Note: the PDK is modified. The flow below ran on IHP SG13G2 with a modified .lib file, in which the cells' delays, pin capacitances and power were randomly rescaled. The results are therefore not those of the original IHP SG13G2. The other PDK files (.lef, .gds, wire RC) are unchanged.

--- config.mk ---
export PLATFORM = ihp-sg13g2
export DESIGN_NAME = mips_bus_arbiter
export DESIGN_NICKNAME = d
export VERILOG_FILES = /design/src/rtl/mips_bus_pkg.sv /design/src/rtl/mips_bus_sat_counter.sv /design/src/rtl/mips_bus_arbiter.sv
export SDC_FILE = /design/constraint.sdc
export NUM_CORES = 1
export LEC_CHECK = 0
export BUFFER_PORTS_ARGS = -buffer_cell sg13g2_buf_2
export CAP_MARGIN = 40
export CORE_ASPECT_RATIO = 2
export CORE_MARGIN = 20
export CORE_UTILIZATION = 41
export CTS_CLUSTER_DIAMETER = 30
export DETAILED_ROUTE_END_ITERATION = 12
export LIB_FILES = /design/modified/sg13g2_stdcell_typ_1p20V_25C.lib
export PLACE_DENSITY = 0.83
export SYNTH_ARGS = -nofsm -noshare
export SYNTH_HDL_FRONTEND = slang
export SYNTH_SLANG_ARGS = --single-unit
--- constraint.sdc ---
create_clock -name clk -period 1.3 [get_ports clk]
set_input_delay 0.13 -clock clk [delete_from_list [all_inputs] [get_ports clk]]
set_output_delay 0.13 -clock clk [all_outputs]
set_load 0.005 [all_outputs]
--- src/rtl/mips_bus_pkg.sv ---
// Shared types and constants for the two-master Avalon-style CPU memory bus.
package mips_bus_pkg;

  localparam int ADDR_W = 32;
  localparam int DATA_W = 32;
  localparam int BE_W   = 4;

  typedef enum logic [1:0] {
    IDLE = 2'd0,
    GNT0 = 2'd1,
    GNT1 = 2'd2
  } arb_state_e;

  typedef struct packed {
    logic [ADDR_W-1:0] address;
    logic              read;
    logic              write;
    logic [DATA_W-1:0] writedata;
    logic [BE_W-1:0]   byteenable;
  } avalon_req_t;

  localparam avalon_req_t AVALON_REQ_IDLE = '{
    address:    32'h0000_0000,
    read:       1'b0,
    write:      1'b0,
    writedata:  32'h0000_0000,
    byteenable: 4'h0
  };

  function automatic logic req_active(input avalon_req_t r);
    return r.read | r.write;
  endfunction

endpackage

--- src/rtl/mips_bus_sat_counter.sv ---
// Saturating up-counter with synchronous clear (clear wins over enable).
module mips_bus_sat_counter #(
  parameter int W = 32
) (
  input  logic         clk,
  input  logic         reset,
  input  logic         en,
  input  logic         clr,
  output logic [W-1:0] count
);

  logic [W-1:0] count_d;
  logic [W-1:0] count_q;

  // Next count: clear, saturating increment, or hold
  always_comb begin
    count_d = count_q;
    if (clr) begin
      count_d = {W{1'b0}};
    end else if (en && (count_q != {W{1'b1}})) begin
      count_d = count_q + {{(W-1){1'b0}}, 1'b1};
    end else begin
      count_d = count_q;
    end
  end

  // Count register
  always_ff @(posedge clk or negedge reset) begin
    if (!reset) begin
      count_q <= {W{1'b0}};
    end else begin
      count_q <= count_d;
    end
  end

  assign count = count_q;

endmodule

--- src/rtl/mips_bus_arbiter.sv ---
// Round-robin two-master arbiter with transaction lock, stall watchdog and
// per-master stall statistics for a single Avalon-style memory slave.
module mips_bus_arbiter
  import mips_bus_pkg::*;
#(
  parameter int TIMEOUT_CYCLES = 1000,
  parameter int CNT_W          = 32
) (
  input  logic             clk,
  input  logic             reset,
  input  logic [31:0]      m0_address,
  input  logic             m0_read,
  input  logic             m0_write,
  input  logic [31:0]      m0_writedata,
  input  logic [3:0]       m0_byteenable,
  output logic             m0_waitrequest,
  output logic [31:0]      m0_readdata,
  input  logic [31:0]      m1_address,
  input  logic             m1_read,
  input  logic             m1_write,
  input  logic [31:0]      m1_writedata,
  input  logic [3:0]       m1_byteenable,
  output logic             m1_waitrequest,
  output logic [31:0]      m1_readdata,
  output logic [31:0]      s_address,
  output logic             s_read,
  output logic             s_write,
  output logic [31:0]      s_writedata,
  output logic [3:0]       s_byteenable,
  input  logic             s_waitrequest,
  input  logic [31:0]      s_readdata,
  output logic [1:0]       grant,
  output logic             timeout,
  output logic [CNT_W-1:0] m0_stalls,
  output logic [CNT_W-1:0] m1_stalls
);

  localparam int WD_W = $clog2(TIMEOUT_CYCLES + 1);

  arb_state_e  state_d, state_q;
  logic        last_d, last_q;
  logic        timeout_d, timeout_q;
  avalon_req_t m0_req_s, m1_req_s, s_req_s;
  logic        req0_s, req1_s;
  logic        m0_wait_s, m1_wait_s;
  logic        wd_inc_s;
  logic [WD_W-1:0] wd_cnt_s;

  assign m0_req_s = '{address: m0_address, read: m0_read, write: m0_write,
                      writedata: m0_writedata, byteenable: m0_byteenable};
  assign m1_req_s = '{address: m1_address, read: m1_read, write: m1_write,
                      writedata: m1_writedata, byteenable: m1_byteenable};
  assign req0_s   = req_active(m0_req_s);
  assign req1_s   = req_active(m1_req_s);

  // Next-state arbitration; last_q names the previous winner so ties go to the other master
  always_comb begin
    state_d = state_q;
    last_d  = last_q;
    case (state_q)
      IDLE: begin
        if (req0_s && req1_s) begin
          state_d = last_q ? GNT0 : GNT1;
        end else if (req0_s) begin
          state_d = GNT0;
        end else if (req1_s) begin
          state_d = GNT1;
        end else begin
          state_d = IDLE;
        end
      end
      GNT0: begin
        if (!req0_s) begin
          state_d = IDLE;
        end else if (!s_waitrequest) begin
          last_d  = 1'b0;
          state_d = req1_s ? GNT1 : GNT0;
        end else begin
          state_d = GNT0;
        end
      end
      GNT1: begin
        if (!req1_s) begin
          state_d = IDLE;
        end else if (!s_waitrequest) begin
          last_d  = 1'b1;
          state_d = req0_s ? GNT0 : GNT1;
        end else begin
          state_d = GNT1;
        end
      end
      default: begin
        state_d = IDLE;
      end
    endcase
  end

  // Slave-side mux and master stalls follow the registered owner
  always_comb begin
    s_req_s   = AVALON_REQ_IDLE;
    m0_wait_s = 1'b1;
    m1_wait_s = 1'b1;
    case (state_q)
      GNT0: begin
        s_req_s   = m0_req_s;
        m0_wait_s = s_waitrequest;
      end
      GNT1: begin
        s_req_s   = m1_req_s;
        m1_wait_s = s_waitrequest;
      end
      default: begin
        s_req_s = AVALON_REQ_IDLE;
      end
    endcase
  end

  assign wd_inc_s  = s_waitrequest &
                     (((state_q == GNT0) & req0_s) | ((state_q == GNT1) & req1_s));
  assign timeout_d = timeout_q |
                     (wd_inc_s & (wd_cnt_s >= WD_W'(TIMEOUT_CYCLES - 1)));

  // Arbiter state, round-robin pointer and sticky watchdog flag
  always_ff @(posedge clk or negedge reset) begin
    if (!reset) begin
      state_q   <= IDLE;
      last_q    <= 1'b1;
      timeout_q <= 1'b0;
    end else begin
      state_q   <= state_d;
      last_q    <= last_d;
      timeout_q <= timeout_d;
    end
  end

  mips_bus_sat_counter #(.W(WD_W)) u_watchdog (
    .clk(clk), .reset(reset), .en(wd_inc_s), .clr(~wd_inc_s), .count(wd_cnt_s)
  );

  mips_bus_sat_counter #(.W(CNT_W)) u_m0_stalls (
    .clk(clk), .reset(reset), .en(req0_s & m0_wait_s), .clr(1'b0), .count(m0_stalls)
  );

  mips_bus_sat_counter #(.W(CNT_W)) u_m1_stalls (
    .clk(clk), .reset(reset), .en(req1_s & m1_wait_s), .clr(1'b0), .count(m1_stalls)
  );

  assign s_address      = s_req_s.address;
  assign s_read         = s_req_s.read;
  assign s_write        = s_req_s.write;
  assign s_writedata    = s_req_s.writedata;
  assign s_byteenable   = s_req_s.byteenable;
  assign m0_waitrequest = m0_wait_s;
  assign m1_waitrequest = m1_wait_s;
  assign m0_readdata    = s_readdata;
  assign m1_readdata    = s_readdata;
  assign grant          = {state_q == GNT1, state_q == GNT0};
  assign timeout        = timeout_q;

endmodule

--- ihp-sg13g2_excerpts/config.mk ---
# Some lines of ihp-sg13g2/config.mk
# A value set with ?= is a default, which the design's own settings replace.
export DONT_USE_CELLS += \
sg13g2_lgcp_1 \
sg13g2_sighold \
sg13g2_slgcp_1 \
sg13g2_dfrbp_2
export IO_PLACER_V ?= Metal2
export IO_PLACER_H ?= Metal3
export CORE_MARGIN ?= 17.5
export PLACE_DENSITY ?= 0.65
export MIN_ROUTING_LAYER    ?= Metal2
export MAX_ROUTING_LAYER    ?= Metal5
--- ihp-sg13g2_excerpts/tech.lef ---
# Some lines of ihp-sg13g2/lef/sg13g2_tech.lef
LAYER Metal1
  TYPE ROUTING ;
  DIRECTION HORIZONTAL ;
  PITCH 0.42 ;
  WIDTH 0.16 ;
END Metal1
LAYER Metal2
  TYPE ROUTING ;
  DIRECTION VERTICAL ;
  PITCH 0.48 ;
  WIDTH 0.20 ;
END Metal2
LAYER Metal3
  TYPE ROUTING ;
  DIRECTION HORIZONTAL ;
  PITCH 0.42 ;
  WIDTH 0.20 ;
END Metal3
LAYER Metal4
  TYPE ROUTING ;
  DIRECTION VERTICAL ;
  PITCH 0.48 ;
  WIDTH 0.20 ;
END Metal4
LAYER Metal5
  TYPE ROUTING ;
  DIRECTION HORIZONTAL ;
  PITCH 0.42 ;
  WIDTH 0.20 ;
END Metal5
# Some lines of ihp-sg13g2/lef/sg13g2_stdcell.lef
SITE CoreSite
  CLASS CORE ;
  SIZE 0.48 BY 3.78 ;
END CoreSite
--- ihp-sg13g2_excerpts/setRC.tcl ---
# Some lines of ihp-sg13g2/setRC.tcl
# Resistance in kohm and capacitance in pF, per um of wire. Final timing uses extracted values instead.
set_layer_rc -layer Metal2 -resistance 2.53519E-03 -capacitance 1.69121E-04
set_layer_rc -layer Metal3 -resistance 1.54329E-03 -capacitance 1.82832E-04
set_layer_rc -layer Metal4 -resistance 6.31424E-04 -capacitance 1.66454E-04
set_layer_rc -layer Metal5 -resistance 6.84051E-04 -capacitance 8.57431E-05
set_wire_rc -signal -resistance 2.07259E-03 -capacitance 1.73072E-04
set_wire_rc -clock -resistance 2.48603E-03 -capacitance 1.44812E-04
--- ihp-sg13g2_excerpts/modified/cells.lib ---
/* modified .lib (not the original values) */
/* Excerpt of the modified library that the flow read. Cells: for some kinds of gate, the type with
   the most instances after synthesis (run 1). It also covers part of the worst setup path after
   synthesis (run 1). Delay tables are given for some arcs of that path, cut to the rows and columns
   near its slews and loads. Of an arc's conditions, only those that set its delay on the path are
   kept. The other tables are samples, cut to their first index points. Everything else is left out.
   */
/* /design/modified/sg13g2_stdcell_typ_1p20V_25C.lib (modified) */
library (sg13g2_stdcell_typ_1p20V_25C) {
  delay_model : table_lookup;
  capacitive_load_unit (1,pf);
  leakage_power_unit : "1pW";
  time_unit : "1ns";
  voltage_unit : "1V";
  nom_voltage : 1.2;
  power_lut_template (POWER_7x7ds1) {
    variable_1 : input_transition_time;
    variable_2 : total_output_net_capacitance;
  }
  lu_table_template (TIMING_DELAY_7x7ds1) {
    variable_1 : input_net_transition;
    variable_2 : total_output_net_capacitance;
  }
  power_lut_template (passive_POWER_7x1ds1) {
    variable_1 : input_transition_time;
  }
  cell (sg13g2_a22oi_1) {
    area : 10.8486;
    cell_leakage_power : 129.144;
    pin (Y) {
      direction : "output";
      function : "!((A1*A2)+(B1*B2))";
      max_capacitance : 0.3;
      timing () {
        related_pin : "A1";
        timing_sense : negative_unate;
        timing_type : combinational;
        cell_rise (TIMING_DELAY_7x7ds1) {
          index_1 ("0.0186, 0.0966, 0.174");
          index_2 ("0.001, 0.0234, 0.039");
          values ( \
            "0.0324452, 0.11133, 0.165445", \
            "0.0492168, 0.131314, 0.185652", \
            "0.0591903, 0.147947, 0.202772" \
          );
        }
      }
      internal_power () {
        related_pin : "B2";
        rise_power (POWER_7x7ds1) {
          index_1 ("0.0186, 0.0966, 0.174");
          index_2 ("0.001, 0.0234");
          values ( \
            "0.0025071, 0.00274384", \
            "0.00225054, 0.00252477", \
            "0.00230132, 0.00250596" \
          );
        }
      }
    }
    pin (A1) {
      direction : "input";
      capacitance : 0.00381744;
    }
    pin (A2) {
      direction : "input";
      capacitance : 0.0038077;
    }
    pin (B1) {
      direction : "input";
      capacitance : 0.00373658;
    }
    pin (B2) {
      direction : "input";
      capacitance : 0.00370893;
    }
  }
  cell (sg13g2_and2_2) {
    area : 10.8864;
    pin (X) {
      direction : "output";
      function : "(A*B)";
      max_capacitance : 0.6;
      timing () {
        related_pin : "B";
        timing_sense : positive_unate;
        timing_type : combinational;
        cell_rise (TIMING_DELAY_7x7ds1) {
          index_1 ("0.174, 0.3294");
          index_2 ("0.001, 0.0468");
          values ( \
            "0.143162, 0.222656", \
            "0.179811, 0.262959" \
          );
        }
      }
    }
    pin (A) {
      direction : "input";
      capacitance : 0.00253864;
    }
    pin (B) {
      direction : "input";
      capacitance : 0.00255322;
    }
  }
  cell (sg13g2_and4_1) {
    area : 14.5152;
    cell_leakage_power : 224.825;
    pin (X) {
      direction : "output";
      function : "(A*B*C*D)";
      max_capacitance : 0.3;
    }
    pin (A) {
      direction : "input";
      capacitance : 0.00236977;
    }
    pin (B) {
      direction : "input";
      capacitance : 0.00249579;
    }
    pin (C) {
      direction : "input";
      capacitance : 0.00249119;
    }
    pin (D) {
      direction : "input";
      capacitance : 0.00249915;
    }
  }
  cell (sg13g2_buf_1) {
    area : 7.2576;
    cell_leakage_power : 102.595;
    pin (X) {
      direction : "output";
      function : "A";
      max_capacitance : 0.3;
      timing () {
        related_pin : "A";
        timing_sense : positive_unate;
        timing_type : combinational;
        cell_rise (TIMING_DELAY_7x7ds1) {
          index_1 ("0.0186, 0.0966");
          index_2 ("0.001, 0.0234, 0.039");
          values ( \
            "0.0492039, 0.114162, 0.157302", \
            "0.0821446, 0.147736, 0.190946" \
          );
        }
      }
      internal_power () {
        related_pin : "A";
        rise_power (POWER_7x7ds1) {
          index_1 ("0.0186, 0.0966, 0.174");
          index_2 ("0.001, 0.0234, 0.039");
          values ( \
            "0.00388581, 0.00416461, 0.00415745", \
            "0.00370127, 0.00392979, 0.00398202", \
            "0.00372711, 0.00389475, 0.00390061" \
          );
        }
      }
    }
    pin (A) {
      direction : "input";
      capacitance : 0.00271607;
    }
  }
  cell (sg13g2_dfrbpq_1) {
    area : 48.9888;
    cell_leakage_power : 408.413;
    pin (Q) {
      direction : "output";
      function : "IQ";
      max_capacitance : 0.3;
      timing () {
        related_pin : "CLK";
        timing_sense : non_unate;
        timing_type : rising_edge;
        cell_rise (TIMING_DELAY_7x7ds1) {
          index_1 ("0.0186, 0.0966");
          index_2 ("0.001, 0.0234");
          values ( \
            "0.0953503, 0.135149", \
            "0.118269, 0.158418" \
          );
        }
      }
    }
    pin (CLK) {
      direction : "input";
      capacitance : 0.0026312;
      internal_power () {
        rise_power (passive_POWER_7x1ds1) {
          index_1 ("0.0186, 0.0966");
          values ( \
            "0.0079537, 0.00767556" \
          );
        }
      }
    }
    pin (D) {
      direction : "input";
      capacitance : 0.00134864;
    }
    pin (RESET_B) {
      direction : "input";
      capacitance : 0.00483233;
    }
    ff (IQ,IQN) {
      clear : "RESET_B'";
      clocked_on : "CLK";
      next_state : "D";
    }
  }
  cell (sg13g2_inv_1) {
    area : 5.4432;
    cell_leakage_power : 81.9042;
    pin (Y) {
      direction : "output";
      function : "!(A)";
      max_capacitance : 0.3;
      timing () {
        related_pin : "A";
        timing_sense : negative_unate;
        timing_type : combinational;
        cell_rise (TIMING_DELAY_7x7ds1) {
          index_1 ("0.0186, 0.0966");
          index_2 ("0.001, 0.0234");
          values ( \
            "0.0183026, 0.0755582", \
            "0.0354517, 0.113367" \
          );
        }
      }
    }
    pin (A) {
      direction : "input";
      capacitance : 0.00326889;
    }
  }
  cell (sg13g2_mux2_1) {
    area : 18.144;
    cell_leakage_power : 367.045;
    pin (X) {
      direction : "output";
      function : "(!S*A0)+(S*A1)";
      max_capacitance : 0.3;
      timing () {
        related_pin : "S";
        timing_sense : negative_unate;
        timing_type : combinational;
        when : "(A0 * !A1)";
        cell_fall (TIMING_DELAY_7x7ds1) {
          index_1 ("0.0186, 0.0966");
          index_2 ("0.001, 0.0234");
          values ( \
            "0.145537, 0.214918", \
            "0.180592, 0.249897" \
          );
        }
      }
    }
    pin (A0) {
      direction : "input";
      capacitance : 0.00367033;
    }
    pin (A1) {
      direction : "input";
      capacitance : 0.00380769;
    }
    pin (S) {
      direction : "input";
      capacitance : 0.00666641;
    }
  }
  cell (sg13g2_nand2_1) {
    area : 7.2576;
    cell_leakage_power : 76.3709;
    pin (Y) {
      direction : "output";
      function : "!(A*B)";
      max_capacitance : 0.3;
    }
    pin (A) {
      direction : "input";
      capacitance : 0.00386715;
    }
    pin (B) {
      direction : "input";
      capacitance : 0.00399068;
    }
  }
  cell (sg13g2_nand3_1) {
    area : 9.072;
    pin (Y) {
      direction : "output";
      function : "!(A*B*C)";
      max_capacitance : 0.3;
      timing () {
        related_pin : "B";
        timing_sense : negative_unate;
        timing_type : combinational;
        cell_fall (TIMING_DELAY_7x7ds1) {
          index_1 ("0.0186, 0.0966, 0.174");
          index_2 ("0.0234, 0.039, 0.0648");
          values ( \
            "0.181097, 0.270378, 0.417993", \
            "0.214142, 0.303874, 0.451662", \
            "0.244427, 0.335724, 0.484034" \
          );
        }
      }
    }
    pin (A) {
      direction : "input";
      capacitance : 0.00385889;
    }
    pin (B) {
      direction : "input";
      capacitance : 0.00403272;
    }
    pin (C) {
      direction : "input";
      capacitance : 0.00399209;
    }
  }
  cell (sg13g2_nor2_1) {
    area : 7.2576;
    cell_leakage_power : 75.4604;
    pin (Y) {
      direction : "output";
      function : "!(A+B)";
      max_capacitance : 0.3;
    }
    pin (A) {
      direction : "input";
      capacitance : 0.00374004;
    }
    pin (B) {
      direction : "input";
      capacitance : 0.00359044;
    }
  }
  cell (sg13g2_nor4_2) {
    area : 21.7728;
    pin (Y) {
      direction : "output";
      function : "!(A+B+C+D)";
      max_capacitance : 0.6;
      timing () {
        related_pin : "C";
        timing_sense : negative_unate;
        timing_type : combinational;
        cell_rise (TIMING_DELAY_7x7ds1) {
          index_1 ("0.0186, 0.0966");
          index_2 ("0.001, 0.0468, 0.078");
          values ( \
            "0.0988088, 0.395826, 0.595024", \
            "0.124378, 0.424039, 0.623839" \
          );
        }
      }
    }
    pin (A) {
      direction : "input";
      capacitance : 0.00708342;
    }
    pin (B) {
      direction : "input";
      capacitance : 0.00703211;
    }
    pin (C) {
      direction : "input";
      capacitance : 0.00697663;
    }
    pin (D) {
      direction : "input";
      capacitance : 0.00680678;
    }
  }
  cell (sg13g2_o21ai_1) {
    area : 9.072;
    cell_leakage_power : 97.5128;
    pin (Y) {
      direction : "output";
      function : "!((A1+A2)*B1)";
      max_capacitance : 0.3;
      timing () {
        related_pin : "A1";
        timing_sense : negative_unate;
        timing_type : combinational;
        cell_rise (TIMING_DELAY_7x7ds1) {
          index_1 ("0.0186, 0.0966");
          index_2 ("0.001, 0.0234, 0.039");
          values ( \
            "0.0414417, 0.138649, 0.20521", \
            "0.0591159, 0.15874, 0.225477" \
          );
        }
      }
    }
    pin (A1) {
      direction : "input";
      capacitance : 0.00407958;
    }
    pin (A2) {
      direction : "input";
      capacitance : 0.00404213;
    }
    pin (B1) {
      direction : "input";
      capacitance : 0.00388365;
    }
  }
  cell (sg13g2_or2_1) {
    area : 9.072;
    cell_leakage_power : 108.001;
    pin (X) {
      direction : "output";
      function : "(A+B)";
      max_capacitance : 0.3;
    }
    pin (A) {
      direction : "input";
      capacitance : 0.00330813;
    }
    pin (B) {
      direction : "input";
      capacitance : 0.00307814;
    }
  }
  cell (sg13g2_or4_1) {
    area : 14.5152;
    pin (X) {
      direction : "output";
      function : "(A+B+C+D)";
      max_capacitance : 0.3;
      timing () {
        related_pin : "B";
        timing_sense : positive_unate;
        timing_type : combinational;
        cell_fall (TIMING_DELAY_7x7ds1) {
          index_1 ("0.174, 0.3294");
          index_2 ("0.001, 0.0234");
          values ( \
            "0.191232, 0.2649", \
            "0.217045, 0.293187" \
          );
        }
      }
    }
    pin (A) {
      direction : "input";
      capacitance : 0.00346772;
    }
    pin (B) {
      direction : "input";
      capacitance : 0.00334618;
    }
    pin (C) {
      direction : "input";
      capacitance : 0.00330228;
    }
    pin (D) {
      direction : "input";
      capacitance : 0.00319227;
    }
  }
  cell (sg13g2_xnor2_1) {
    area : 14.5152;
    cell_leakage_power : 260.988;
    pin (Y) {
      direction : "output";
      function : "!(A^B)";
      max_capacitance : 0.3;
      timing () {
        related_pin : "A";
        timing_sense : non_unate;
        timing_type : combinational;
        cell_rise (TIMING_DELAY_7x7ds1) {
          index_1 ("0.0186, 0.0966");
          index_2 ("0.001, 0.0234");
          values ( \
            "0.0473246, 0.162181", \
            "0.0712859, 0.190167" \
          );
        }
      }
    }
    pin (A) {
      direction : "input";
      capacitance : 0.00584666;
    }
    pin (B) {
      direction : "input";
      capacitance : 0.00529184;
    }
  }
}
(results with the modified .lib)
== Word level (Yosys, flattened, before mapping) ==
Index checks and enable logic that the tools add are counted.

* Bits in registers: 78
* Word-level logic and storage cells: 58
* Input port bits: 175

* Bitwise operators: 10
* Multiplexer cells: 21
* Reduce and logical (&&, ||, !) cells: 7
* Add/subtract/negate cells: 3
* Magnitude comparators: 1
* Equal/unequal tests: 10

{| class="wikitable"
|+ Operators by type and width
! kind !! number
|-
| 70-bit one-hot mux with 2 select lines || 1
|-
| 32-bit by 1-bit adder with 32-bit output, second input constant || 2
|-
| 32-bit inequality test, second input constant || 2
|-
| 10-bit two-way mux || 2
|-
| 2-bit two-way mux || 10
|-
| 10-bit by 1-bit adder with 10-bit output, second input constant || 1
|-
| 10-bit >= comparator, second input constant || 1
|-
| 10-bit inequality test, second input constant || 1
|-
| 1-bit AND || 6
|-
| 1-bit two-way mux || 6
|-
| 2-bit inequality test, second input constant || 3
|-
| 2-bit one-hot mux with 3 select lines || 1
|-
| 5-bit AND reduction || 1
|-
| 1-bit logical AND || 4
|-
| 2-bit by 1-bit inequality test with 1-bit output, second input constant || 2
|-
| 1-bit bitwise OR || 4
|-
| 2-bit by 1-bit == test with 1-bit output, second input constant || 1
|-
| 2-bit == test, second input constant || 1
|-
| 2-bit logical NOT || 1
|-
| 1-bit one-hot mux with 2 select lines || 1
|-
| 2-bit nonzero test || 1
|}

== Longest topological paths before layout ==
Gate-level depths: netlist (run 1).

* Word-level depth: 7
* Mapped depth: 8

== Modules after synthesis ==
Synthesis (run 1) repeated with hierarchy kept, for this count alone.

* Cell total of the unflattened synthesis: 704
* Area, all modules: 9,786.0 um^2

{| class="wikitable"
|+ By module, submodules not included
! module !! seq. area each (um^2) !! cells each !! instances !! area each (um^2)
|-
| mips_bus_sat_counter at u_m0_stalls ... || 1,567.6 || 192 || 2 || 3,169.8
|-
| mips_bus_arbiter || 196.0 || 260 || 1 || 2,483.0
|-
| mips_bus_sat_counter at u_watchdog || 489.9 || 60 || 1 || 963.4
|}

== Least setup slack after synthesis (run 1) ==
Ideal clock, no wire load.

* Path type: register to register
* From: register u_m0_stalls.count_q[12] (netlist: u_m0_stalls.count[12])
* To: register u_m0_stalls.count_q[30] (netlist: u_m0_stalls.count[30])
* Data arrival time: 1.112 ns
* Stages on the path, launching flop included: 6
* Library setup time: 0.075 ns
* Slack: 0.113 ns
* Period minus slack after synthesis: 1.187 ns
* Cell sequence: dfrbpq_1 -> nand3_1 -> or4_1 -> nor4_2 -> and2_2 -> mux2_1

* Longest elaborated chain between the ends: 2

{| class="wikitable"
|+ Ends and longest elaborated chain
! what !! RTL line !! text
|-
| from (decl) || mips_bus_sat_counter.sv:13 || <nowiki>logic [W-1:0] count_q;</nowiki>
|-
| from (signal assigned) || mips_bus_sat_counter.sv:30 || <nowiki>count_q <= {W{1'b0}};</nowiki>
|-
| from (signal assigned) || mips_bus_sat_counter.sv:32 || <nowiki>count_q <= count_d;</nowiki>
|-
| parallel branches: the longest is 2 deep, another holds 32-bit by 1-bit adder with 32-bit output || - ||
|}

Several ways; the timed one is not identified.
A chain may end at the register's enable or synchronous reset.

== Final worst setup path (run 1) ==
* From: register u_m0_stalls.count_q[0] (netlist: u_m0_stalls.count[0])
* To: register u_m0_stalls.count_q[19] (netlist: u_m0_stalls.count[19])

The elaborated chain is that of the path after synthesis.

== The excerpt's cells in the synthesized netlist (run 1) ==
{| class="wikitable"
|+ Instances and area
! cell !! number !! area of all instances (um^2)
|-
| buf_1 || 86 || 624.2
|-
| inv_1 || 86 || 468.1
|-
| dfrbpq_1 || 78 || 3,821.1
|-
| a22oi_1 || 72 || 781.1
|-
| xnor2_1 || 33 || 479.0
|-
| nand2_1 || 30 || 217.7
|-
| nor2_1 || 29 || 210.5
|-
| nand3_1 || 23 || 208.7
|-
| mux2_1 || 8 || 145.2
|-
| and4_1 || 7 || 101.6
|-
| or2_1 || 5 || 45.4
|-
| or4_1 || 4 || 58.1
|-
| o21ai_1 || 4 || 36.3
|-
| nor4_2 || 3 || 65.3
|-
| and2_2 || 1 || 10.9
|-
| other types (19) || 131 || 1,484.2
|-
| total || 600 || 8,757.2
|}

== Cell delays on the worst setup path before layout (run 1) ==
Ideal clock, no wire load.

* Path type: register to register
* Clock arrival at the launching flip-flop: 0.0000 ns

{| class="wikitable"
|+ Arcs
! cell !! pins !! edge in and out !! input transition (ns) !! fanout !! load capacitance (pF) !! arc delay (ns) !! arrival at the output (ns)
|-
| dfrbpq_1 || CLK to Q || rise to rise || 0.0000 || 4 || 0.0194 || 0.1224 || 0.1224
|-
| nand3_1 || B to Y || rise to fall || 0.0535 || 6 || 0.0247 || 0.2035 || 0.3260
|-
| or4_1 || B to X || fall to fall || 0.2134 || 3 || 0.0177 || 0.2530 || 0.5790
|-
| nor4_2 || C to Y || fall to rise || 0.0755 || 4 || 0.0149 || 0.2083 || 0.7873
|-
| and2_2 || B to X || rise to rise || 0.2070 || 2 || 0.0102 || 0.1671 || 0.9544
|-
| mux2_1 || S to X || rise to fall || 0.0437 || 1 || 0.0014 || 0.1579 || 1.1123
|}

* Data arrival time: 1.1123 ns
* Data required time: 1.2254 ns
* Slack: 0.1131 ns

(results with the modified .lib)
==> flow_summary_export.csv, run 1 <==
group,metric,value,unit
clocking,cts_buffer_depth,2,
floorplanning,dieWidth,143,um
worst_setup_path,r2r_start,"u_m0_stalls.count[0]",
timing,worst_pin_slew,0.306,ns
final_layout,final_cells,884,
logic_synthesis,yosys.area.top_type_share,0.436,
power,leakagePower,891,nW
clocking,postCtsHoldBufs,0,
timing,finalClockSkew,0.00738,ns
worst_setup_path,max_stage_delay,0.27,ns
timing,hold_slack,0.0213,ns
worst_setup_path,rr_endpoint,"u_m0_stalls.count[19]",
final_layout,antenna_cells,0,
worst_setup_path,r2r_slack,0.05,ns
floorplanning,io_pins,378,
placement,dp.final_hpwl,22.7,mm
clocking,cts_sinks,78,
worst_setup_path,cp_cell_sequence,"and3_1 > and2_1 > nand4_1 > buf_2 > nor4_1 > xor2_1",
grt,grt_max_degree,17,
worst_setup_path,startpoint_type,"flip-flop",
timing,timing.final.ws_setup,0.0458,ns
placement,routabilityCongestion,0.563,
power,p_per_area,606,nW/um^2
drt,drt_first_pass_iters,5,
floorplanning,die-area,35400,um^2
worst_hold_path,hold_path.class,"primary input to async pin",
clocking,clk_pin_slew_worst_paths,0.03,ns
final_layout,fin_util,0.588,
timing,max_freq,797,MHz
power,power.switching,2.50,mW
floorplanning,coreArea,20600,um^2
drt,routed_wl,26.3,mm
logic_synthesis,syn-num-nets,775,
drt,dr_wl_metal4,1.36,mm
power,fin_total_pwr,7.33,mW
grt,grt_pass1_vias,4841,
worst_setup_path,worst-path-max-fanout,8,
clocking,htree_levels,4,
timing,finalHoldViolations,0,
floorplanning,nWellTaps,0,
power,intPower,4.83,mW
clocking,clockRootBuffer,"buf_8",
worst_setup_path,criticalPathCategory,"flip-flop to flip-flop",
final_layout,final_nets,1059,
placement,portBuffers,281,
timing,relSlewSlack,0.878,
final_layout,drive_gt1_frac,0.385,
floorplanning,start_util,0.426,
timing,slew_viol_final,0,
logic_synthesis,synth-seq-area-share,0.436,
power,swShare,0.341,
timing,period_needed,1.25,ns
run,maxCapViolCount,0,
final_layout,fillers,1133,
drt,routedLengthmetal2,12.2,mm
power,combinationalPowerShare,0.328,
logic_synthesis,yosys.area.top_type,"dfrbpq_1",
placement,place_ws,0.0780,ns
drt,drtIter0Drc,328,
grt,grt_antenna_before_repair,0,
placement,dp_cells,861,
logic_synthesis,synthDistinctLibCells,34,
worst_setup_path,cp_num_buf_inv,1,
worst_setup_path,cp.depth,6,
final_layout,synthToLayoutAreaGrowth,38.1,%
worst_setup_path,cp_slowest_cell,"nor4_1",
logic_synthesis,syn-cell-area,8760,um^2
floorplanning,die_h,247,um
worst_setup_path,cp_top_family,"simple AND/OR/NAND/NOR gates",
grt,grt_usage,0.0956,
power,p_seq_frac,0.390,
logic_synthesis,synth_area_leaders,"dfrbpq_1, a22oi_1, buf_1, xnor2_1, inv_1",
logic_synthesis,syn_avg_cell_area,14.6,um^2
drt,drc,0,
clocking,cts_tree,"built",
worst_setup_path,endpoint_kind,"flip-flop",
logic_synthesis,netlist_instances,600,
floorplanning,fp-row-count,53,
clocking,cts_buffers,17,
run_status,violations,"max-fanout violations",
timing,drv_fanout,1,
drt,viasPerCell,5.85,
clocking,clk_latency,0.32,ns
timing,finalSetupViolCount,0,
drt,vias,5168,
drt,metal3_length,12.7,mm
worst_setup_path,r2r_cells,6,
timing,finalSetupTns,0,ns
logic_synthesis,ys_warn_count,1,
worst_setup_path,worstPathRequired,1.54,ns
logic_synthesis,ys_ff_latch,78,
worst_setup_path,critical_path_arrival,1.49,ns
drt,final_antenna_net_count,0,
power,power_frac_clock,0.282,
grt,grt_pass1_wl,36.8,mm
power,ir_drop,10.9,mV
drt,wl_per_cell,29.7,um
run_status,status,"finished, violations left",
final_layout,final_area,12100,um^2
grt,gr-total-overflow,0,
placement,place_area,11200,um^2
timing,fin_crit_sh,0.965,
[final cells by class]
type	count	area (um^2)	share of cell area
Timing Repair Buffer	362	3300	0.273
Multi-Input combinational cell	339	3740	0.309
Clock buffer	19	764	0.0632
Inverter	86	468	0.0387
Sequential cell	78	3820	0.316
[power by group through the flow]
stage                     clock, mW  combinational, mW  sequential, mW
after floorplan                   0               1.10            2.81
after global placement            0               2.32            2.85
after detailed placement          0               2.35            2.86
after CTS                      2.10               2.37            2.85
after global routing           2.18               2.66            2.89
final                          2.07               2.41            2.86
[how the worst max path moves through the flow]
stage,from,to
after floorplan,u_m0_stalls.count[12],u_m0_stalls.count[30]
after global placement,u_m0_stalls.count[9],u_m0_stalls.count[30]
after detailed placement,u_m0_stalls.count[25],u_m0_stalls.count[15]
after CTS,state_q[0],s_address[8]
after global routing,state_q[0],s_write
final,u_m0_stalls.count[0],u_m0_stalls.count[19]
[synthesized netlist by cell type, drive strengths merged]
| cell type | n |
|---|---|
| buf | 97 |
| inv | 86 |
| dfrbpq | 78 |
| a22oi | 72 |
| xnor2 | 33 |
| nor2 | 31 |
| nand2 | 30 |
| nand3 | 23 |
| xor2 | 23 |
| nor3 | 19 |
| nand4 | 16 |
| nor4 | 15 |
| nand2b | 11 |
| a21oi | 8 |
| mux2 | 8 |
| and4 | 7 |
| nor2b | 7 |
| and2 | 6 |
| and3 | 6 |
| or2 | 6 |
| a21o | 4 |
| o21ai | 4 |
| or4 | 4 |
| nand3b | 3 |
| a221oi | 2 |
| or3 | 1 |
[cells by family after synthesis]
family          Yosys count  synth area share
compound gates           90             0.111
xor+xnor                 56            0.0928
buf+inv                 183             0.140
mux                       8            0.0166
flops                    78             0.436
simple gates            185             0.203
[per-layer routing]
layer,vias up,part of all wire,global-route usage
Metal5,-,0,0
Metal4,0,0.052,0.0117
Metal3,194,0.48,0.149
Metal2,2385,0.46,0.230
Metal1,2589,-,-
[worst register-to-register path, stage by stage (launching register included)]
cell and delay (ns):
dfrbpq_1 0.15, and3_1 0.18, and2_1 0.15, nand4_1 0.13, buf_2 0.16, nor4_1 0.27, xor2_1 0.13
[repair_timing]
item / 4_1_cts / 5_1_grt
setup buffers: 0 / 4
gates resized for setup: 5 / 14
setup endpoints to repair: 52 / 83
pin swaps: 0 / 3
[cell usage in the layout, fill, tap and decap left out]
cell type | netlist | layout
nand2_1 | 30 | 30
a22oi_1 | 72 | 72
xnor2_1 | 33 | 33
nand3_1 | 23 | 23
o21ai_1 | 4 | 4
or2_1 | 5 | 5
and3_1 | 6 | 6
nor2_1 | 29 | 29
buf_4 | 6 | 5
buf_1 | 86 | 56
nor4_1 | 12 | 11
dfrbpq_2 | 0 | 1
a21oi_1 | 7 | 7
nor2_2 | 2 | 2
xor2_1 | 23 | 23
nor3_1 | 17 | 16
nand3b_1 | 3 | 3
buf_2 | 5 | 297
and2_1 | 5 | 5
dfrbpq_1 | 78 | 77
a221oi_1 | 2 | 2
buf_16 | 0 | 16
nor3_2 | 2 | 3
and2_2 | 1 | 1
nand2b_1 | 11 | 11
or3_1 | 1 | 1
a21oi_2 | 1 | 1
nor2b_2 | 0 | 2
a21o_1 | 4 | 4
nor2b_1 | 7 | 5
or2_2 | 1 | 1
or4_1 | 4 | 4
inv_1 | 86 | 86
nand4_1 | 16 | 16
buf_8 | 0 | 7
nor4_2 | 3 | 4
and4_1 | 7 | 7
mux2_1 | 8 | 8
[sequential cells by signal, summed over array words and instances (netlist names)]
signal             count
last_q                 1
state_q                2
timeout                1
u_m0_stalls.count     32
u_m1_stalls.count     32
u_watchdog.count      10
Power figures use the tool's default switching activity.
==> run 2, diff against run 1 <==
--- a/config.mk
+++ b/config.mk
@@ -14,6 +14,7 @@
 export DETAILED_ROUTE_END_ITERATION = 12
 export LIB_FILES = /design/modified/sg13g2_stdcell_typ_1p20V_25C.lib
 export PLACE_DENSITY = 0.83
+export SETUP_SLACK_MARGIN = 0.15
 export SYNTH_ARGS = -nofsm -noshare
 export SYNTH_HDL_FRONTEND = slang
 export SYNTH_SLANG_ARGS = --single-unit
(results with the modified .lib)
==> flow_summary_export.csv, run 2 (synthesized netlist as in run 1, its figures left out) <==
group,metric,value,unit
final_layout,antenna_cells,0,
power,power.switching,2.70,mW
timing,relSlewSlack,0.884,
placement,dp.final_hpwl,23.8,mm
final_layout,drive_gt1_frac,0.462,
grt,grt_antenna_before_repair,0,
timing,finalClockSkew,0.00545,ns
floorplanning,dieWidth,143,um
worst_setup_path,worst-path-max-fanout,8,
final_layout,synthToLayoutAreaGrowth,51.0,%
timing,max_freq,814,MHz
final_layout,multiInputGateArea,3940,um^2
floorplanning,nWellTaps,0,
grt,grt_max_degree,17,
clocking,clk_latency,0.31,ns
final_layout,seq_area,3880,um^2
timing,finalSetupViolCount,0,
worst_setup_path,max_stage_delay,0.25,ns
timing,rsz0062_at_grt,"true",
power,ir_drop,8.62,mV
worst_hold_path,hold_path.class,"primary input to flip-flop",
power,leakagePower,814,nW
final_layout,final_cells,945,
final_layout,final_nets,1120,
timing,worst_pin_slew,0.291,ns
clocking,htree_levels,4,
drt,viasPerCell,5.91,
floorplanning,die_h,247,um
drt,wl_per_cell,31.7,um
floorplanning,fp-row-count,53,
floorplanning,die-area,35400,um^2
drt,drc,0,
timing,period_needed,1.23,ns
clocking,cts_buffer_depth,2,
floorplanning,start_util,0.426,
timing,finalSetupTns,0,ns
drt,vias,5588,
worst_setup_path,endpoint_kind,"flip-flop",
grt,grt_pass1_wl,38.4,mm
run,maxCapViolCount,0,
run_status,status,"finished, violations left",
run_status,violations,"max-fanout violations",
power,power_frac_clock,0.262,
final_layout,fillers,997,
grt,gr-total-overflow,0,
clocking,cts_tree,"built",
drt,final_antenna_net_count,0,
power,intPower,5.16,mW
floorplanning,coreArea,20600,um^2
power,p_per_area,594,nW/um^2
clocking,clockRootBuffer,"buf_8",
timing,drv_fanout,1,
worst_setup_path,cp_cell_sequence,"nand4_1 > or4_1 > nor4_2 > buf_4 > nand3b_1 > xnor2_1",
timing,finalHoldViolations,0,
placement,portBuffers,281,
worst_setup_path,worstPathRequired,1.54,ns
drt,routed_wl,29.9,mm
drt,drt_first_pass_iters,4,
clocking,cts_sinks,78,
drt,drtIter0Drc,380,
timing,fin_crit_sh,0.945,
placement,dp_cells,855,
floorplanning,io_pins,378,
power,p_seq_frac,0.363,
worst_setup_path,criticalPathCategory,"flip-flop to flip-flop",
grt,grt_usage,0.101,
power,combinationalPowerShare,0.374,
grt,grt_pass1_vias,4850,
worst_setup_path,cp_slowest_cell,"or4_1",
placement,routabilityCongestion,0.626,
timing,slew_viol_final,0,
clocking,clk_pin_slew_worst_paths,0.03,ns
clocking,cts_buffers,17,
power,swShare,0.344,
worst_setup_path,critical_path_arrival,1.47,ns
worst_setup_path,startpoint_type,"flip-flop",
final_layout,final_common_cell,"buf_2",
final_layout,final_cell_mix,"buf_2, buf_1, inv_1",
==> run 2: critical path: cells and delay by family, from the launching register on <==
| kind | cells | cell delay [ns] |
|---|---|---|
| buffers and inverters | 1 | 0.21 |
| and+or+nand+nor | 4 | 0.74 |
| xor gates and xnor gates | 1 | 0.08 |
| DFF | 1 | 0.12 |
==> run 2: per-layer routing <==
metal,wire [um],vias to the layer above,track usage
Metal4,2530,10,0.0121
Metal5,107,-,0.000937
Metal1,-,2714,-
Metal3,13500,297,0.151
Metal2,13800,2567,0.251
==> run 2: area by class of cell <==
class,count,share of cell area
flip-flops and latches,78,0.293
clock buffers,19,0.0577
repair buffers,423,0.315
multi-input cells,339,0.298
inverters,86,0.0355
==> run 2: power by group through the flow <==
stage | Clock (mW) | Combinational, mW | Sequential, mW
after floorplan | 0 | 1.10 | 2.81
after global placement | 0 | 2.28 | 2.84
after detailed placement | 0 | 2.32 | 2.86
after CTS | 2.09 | 2.67 | 2.83
after global routing | 2.18 | 3.19 | 2.88
final | 2.06 | 2.94 | 2.85
==> run 2: path summary, 6_finish.rpt <==
path | from | to | slack (ns) | depth (start not counted)
worst max-delay path | u_m0_stalls.count[20] | u_m0_stalls.count[1] | 0.07 | 6
worst min-delay path | m0_write | state_q[1] | 0.04 | 3
worst max register to register | u_m0_stalls.count[20] | u_m0_stalls.count[1] | 0.07 | 6
worst min register to register | u_m1_stalls.count[20] | u_m1_stalls.count[20] | 0.17 | 1
max in group asynchronous | reset | u_m1_stalls.count[6] | 0.51 | 4
min in group asynchronous | reset | u_m0_stalls.count[2] | 0.36 | 2
==> run 2: per-stage QoR <==
| step | power, mW | utilization | instance area [um^2] | hold WS, ns | setup slack [ns] |
|---|---|---|---|---|---|
| after global routing | 8.24 | 0.643 | 13200 | 0.0396 | -0.000638 |
| after CTS | 7.59 | 0.603 | 12400 | 0.0287 | 0.125 |
| after floorplan | 3.90 | - | 8760 | 0.166 | 0.125 |
| final | 7.86 | 0.643 | 13200 | 0.0439 | 0.0712 |
| after detailed placement | 5.18 | 0.541 | 11100 | 0.177 | 0.0727 |
| after global placement | 5.12 | 0.541 | 11100 | 0.177 | 0.0856 |
==> run 2: timing repair <==
action                     4_1_cts  5_1_grt
gates cloned                     0        0
hold buffers                     1        0
setup endpoints to repair      114      126
gates resized for setup         69       87
pin swaps                       19       75
hold endpoints to repair         1        0
setup buffers                   15       55
==> run 3, diff against run 2 <==
==> constraint.sdc (replaced) <==
create_clock -name clk -period 1.5 [get_ports clk]
set_input_delay 0.15 -clock clk [delete_from_list [all_inputs] [get_ports clk]]
set_output_delay 0.15 -clock clk [all_outputs]
set_load 0.005 [all_outputs]
(results with the modified .lib)
==> flow_summary_export.csv, run 3 (synthesized netlist as in run 1, its figures left out) <==
group,metric,value,unit
clocking,htree_levels,4,
worst_hold_path,hold_path.class,"primary input to async pin",
power,p_per_area,529,nW/um^2
drt,routedLengthmetal2,12.7,mm
drt,final_antenna_net_count,0,
drt,drtIter0Drc,274,
power,power_frac_clock,0.282,
grt,busiest_layer,"Metal2",
final_layout,fin_util,0.585,
floorplanning,die-area,35400,um^2
timing,finalHoldViolations,0,
drt,drt_first_pass_iters,4,
final_layout,final_nets,1048,
power,ir_drop,8.19,mV
placement,dp.final_hpwl,23.0,mm
grt,gr-total-overflow,0,
timing,rsz0062_at_grt,"true",
run_status,violations,"max-fanout violations",
grt,grt_use_metal4,0.0120,
final_layout,final_common_cell,"buf_2",
clocking,clockRootBuffer,"buf_8",
drt,drc,0,
final_layout,synthToLayoutAreaGrowth,37.4,%
timing,slew_viol_final,0,
clocking,cts_buffers,17,
drt,viasPerCell,5.89,
floorplanning,die_h,247,um
timing,worst_pin_slew,0.323,ns
floorplanning,io_pins,378,
floorplanning,dieWidth,143,um
worst_setup_path,startpoint_type,"flip-flop",
final_layout,antenna_cells,0,
timing,timing.final.ws_setup,0.198,ns
worst_setup_path,cp_cell_sequence,"nand4_1 > buf_4 > or4_1 > nor4_2 > buf_1 > buf_1 > nor4_1 > xor2_1",
grt,use_metal2,0.243,
drt,dr_wl_metal4,1.54,mm
worst_setup_path,cp_slowest_cell,"nor4_2",
grt,grt_antenna_before_repair,0,
grt,metal3_usage,0.151,
timing,relSlewSlack,0.871,
timing,fin_crit_sh,0.868,
worst_setup_path,criticalPathCategory,"flip-flop to flip-flop",
power,power.switching,2.17,mW
timing,period_needed,1.30,ns
floorplanning,coreArea,20600,um^2
power,p_seq_frac,0.389,
worst_setup_path,max_stage_delay,0.23,ns
drt,wl_per_cell,31.1,um
timing,finalSetupTns,0,ns
grt,grt_max_degree,17,
worst_setup_path,endpoint_kind,"flip-flop",
clocking,clk_latency,0.31,ns
worst_setup_path,worstPathRequired,1.73,ns
timing,finalClockSkew,0.00614,ns
final_layout,seq_area,3820,um^2
power,intPower,4.19,mW
grt,grt_pass1_vias,4830,
worst_setup_path,critical_path_arrival,1.53,ns
timing,drv_fanout,1,
floorplanning,nWellTaps,0,
clocking,postCtsHoldBufs,0,
worst_setup_path,worst-path-max-fanout,5,
clocking,cts_buffer_depth,2,
final_layout,drive_gt1_frac,0.395,
timing,max_freq,768,MHz
placement,place_ws,0.150,ns
floorplanning,fp-row-count,53,
run_status,status,"finished, violations left",
final_layout,fillers,1101,
power,leakagePower,909,nW
clocking,clk_pin_slew_worst_paths,0.03,ns
final_layout,multiInputGateArea,3740,um^2
placement,routabilityCongestion,0.553,
power,swShare,0.342,
floorplanning,start_util,0.426,
timing,finalSetupViolCount,0,
grt,grt_usage,0.0990,
drt,metal3_length,12.9,mm
worst_setup_path,cp_common_cell,"buf_1",
drt,routed_wl,27.2,mm
worst_setup_path,r2r_slack,0.20,ns
run,maxCapViolCount,0,
drt,vias,5142,
placement,portBuffers,281,
final_layout,final_cell_mix,"buf_2, inv_1, dfrbpq_1",
grt,grt_pass1_wl,37.9,mm
power,combinationalPowerShare,0.329,
clocking,cts_tree,"built",
clocking,cts_sinks,78,
==> run 3: cell count changes in the layout (fill, tap and decap cells not counted), moves of 9 or more <==
| cell | delta |
|---|---|
| dfrbpq_2 | -32 |
| dfrbpq_1 | +32 |
| nor2_2 | -9 |
| buf_8 | -20 |
| nor2_1 | +9 |
| buf_1 | -47 |
==> run 3: final timing paths <==
| kind | start | to | cells after the start |
|---|---|---|---|
| max in group asynchronous | reset | u_m0_stalls.count[7] | 3 |
| min reg2reg | u_m1_stalls.count[20] | u_m1_stalls.count[20] | 1 |
| max reg2reg | u_m0_stalls.count[17] | u_m0_stalls.count[9] | 8 |
| min in group clk | m1_write | state_q[1] | 3 |
| min | reset | u_m1_stalls.count[17] | 1 |
| max | u_m0_stalls.count[17] | u_m0_stalls.count[9] | 8 |
==> run 3: power by group through the flow <==
stage | registers [mW] | clock network [mW] | logic, mW
floorplan | 2.43 | 0 | 0.951
global placement | 2.47 | 0 | 1.94
detailed placement | 2.48 | 0 | 1.97
CTS | 2.47 | 1.82 | 2.03
global route | 2.51 | 1.90 | 2.31
finish | 2.48 | 1.79 | 2.09
==> run 3: layout make-up <==
type,instances,area share
multi-input cells,339,0.311
inverters,86,0.0389
clock buffers,19,0.0635
repair buffers,351,0.269
flip-flops and latches,78,0.318
==> run 3: routing by layer <==
metal | part of all wire | vias to the layer above
Metal1 | - | 2566
Metal2 | 0.47 | 2397
Metal3 | 0.48 | 179
Metal4 | 0.057 | 0
Metal5 | 0 | -
==> run 3: stage by stage <==
step                std cells  hold WS (ns)  power [mW]  area [um^2]
finish                    873        0.0220        6.36        12000
global placement          842         0.174        4.41        11000
global route              873       0.00474        6.72        12000
floorplan                 600         0.166        3.38         8760
CTS                       867       0.00663        6.33        11900
detailed placement        842         0.176        4.45        11000
==> run 3: what timing repair did <==
item | in CTS | in global routing
pin swaps | 2 | 7
endpoints found under the setup margin | 75 | 94
setup buffers | 6 | 6
resized for setup | 17 | 21
==> run 3: critical path, delay by kind of cell (launching register included) <==
family                 cells  cell delay, ns
XOR/XNOR                   1            0.10
buffers and inverters      3            0.34
flip-flops                 1            0.15
AND/OR/NAND/NOR            4            0.63
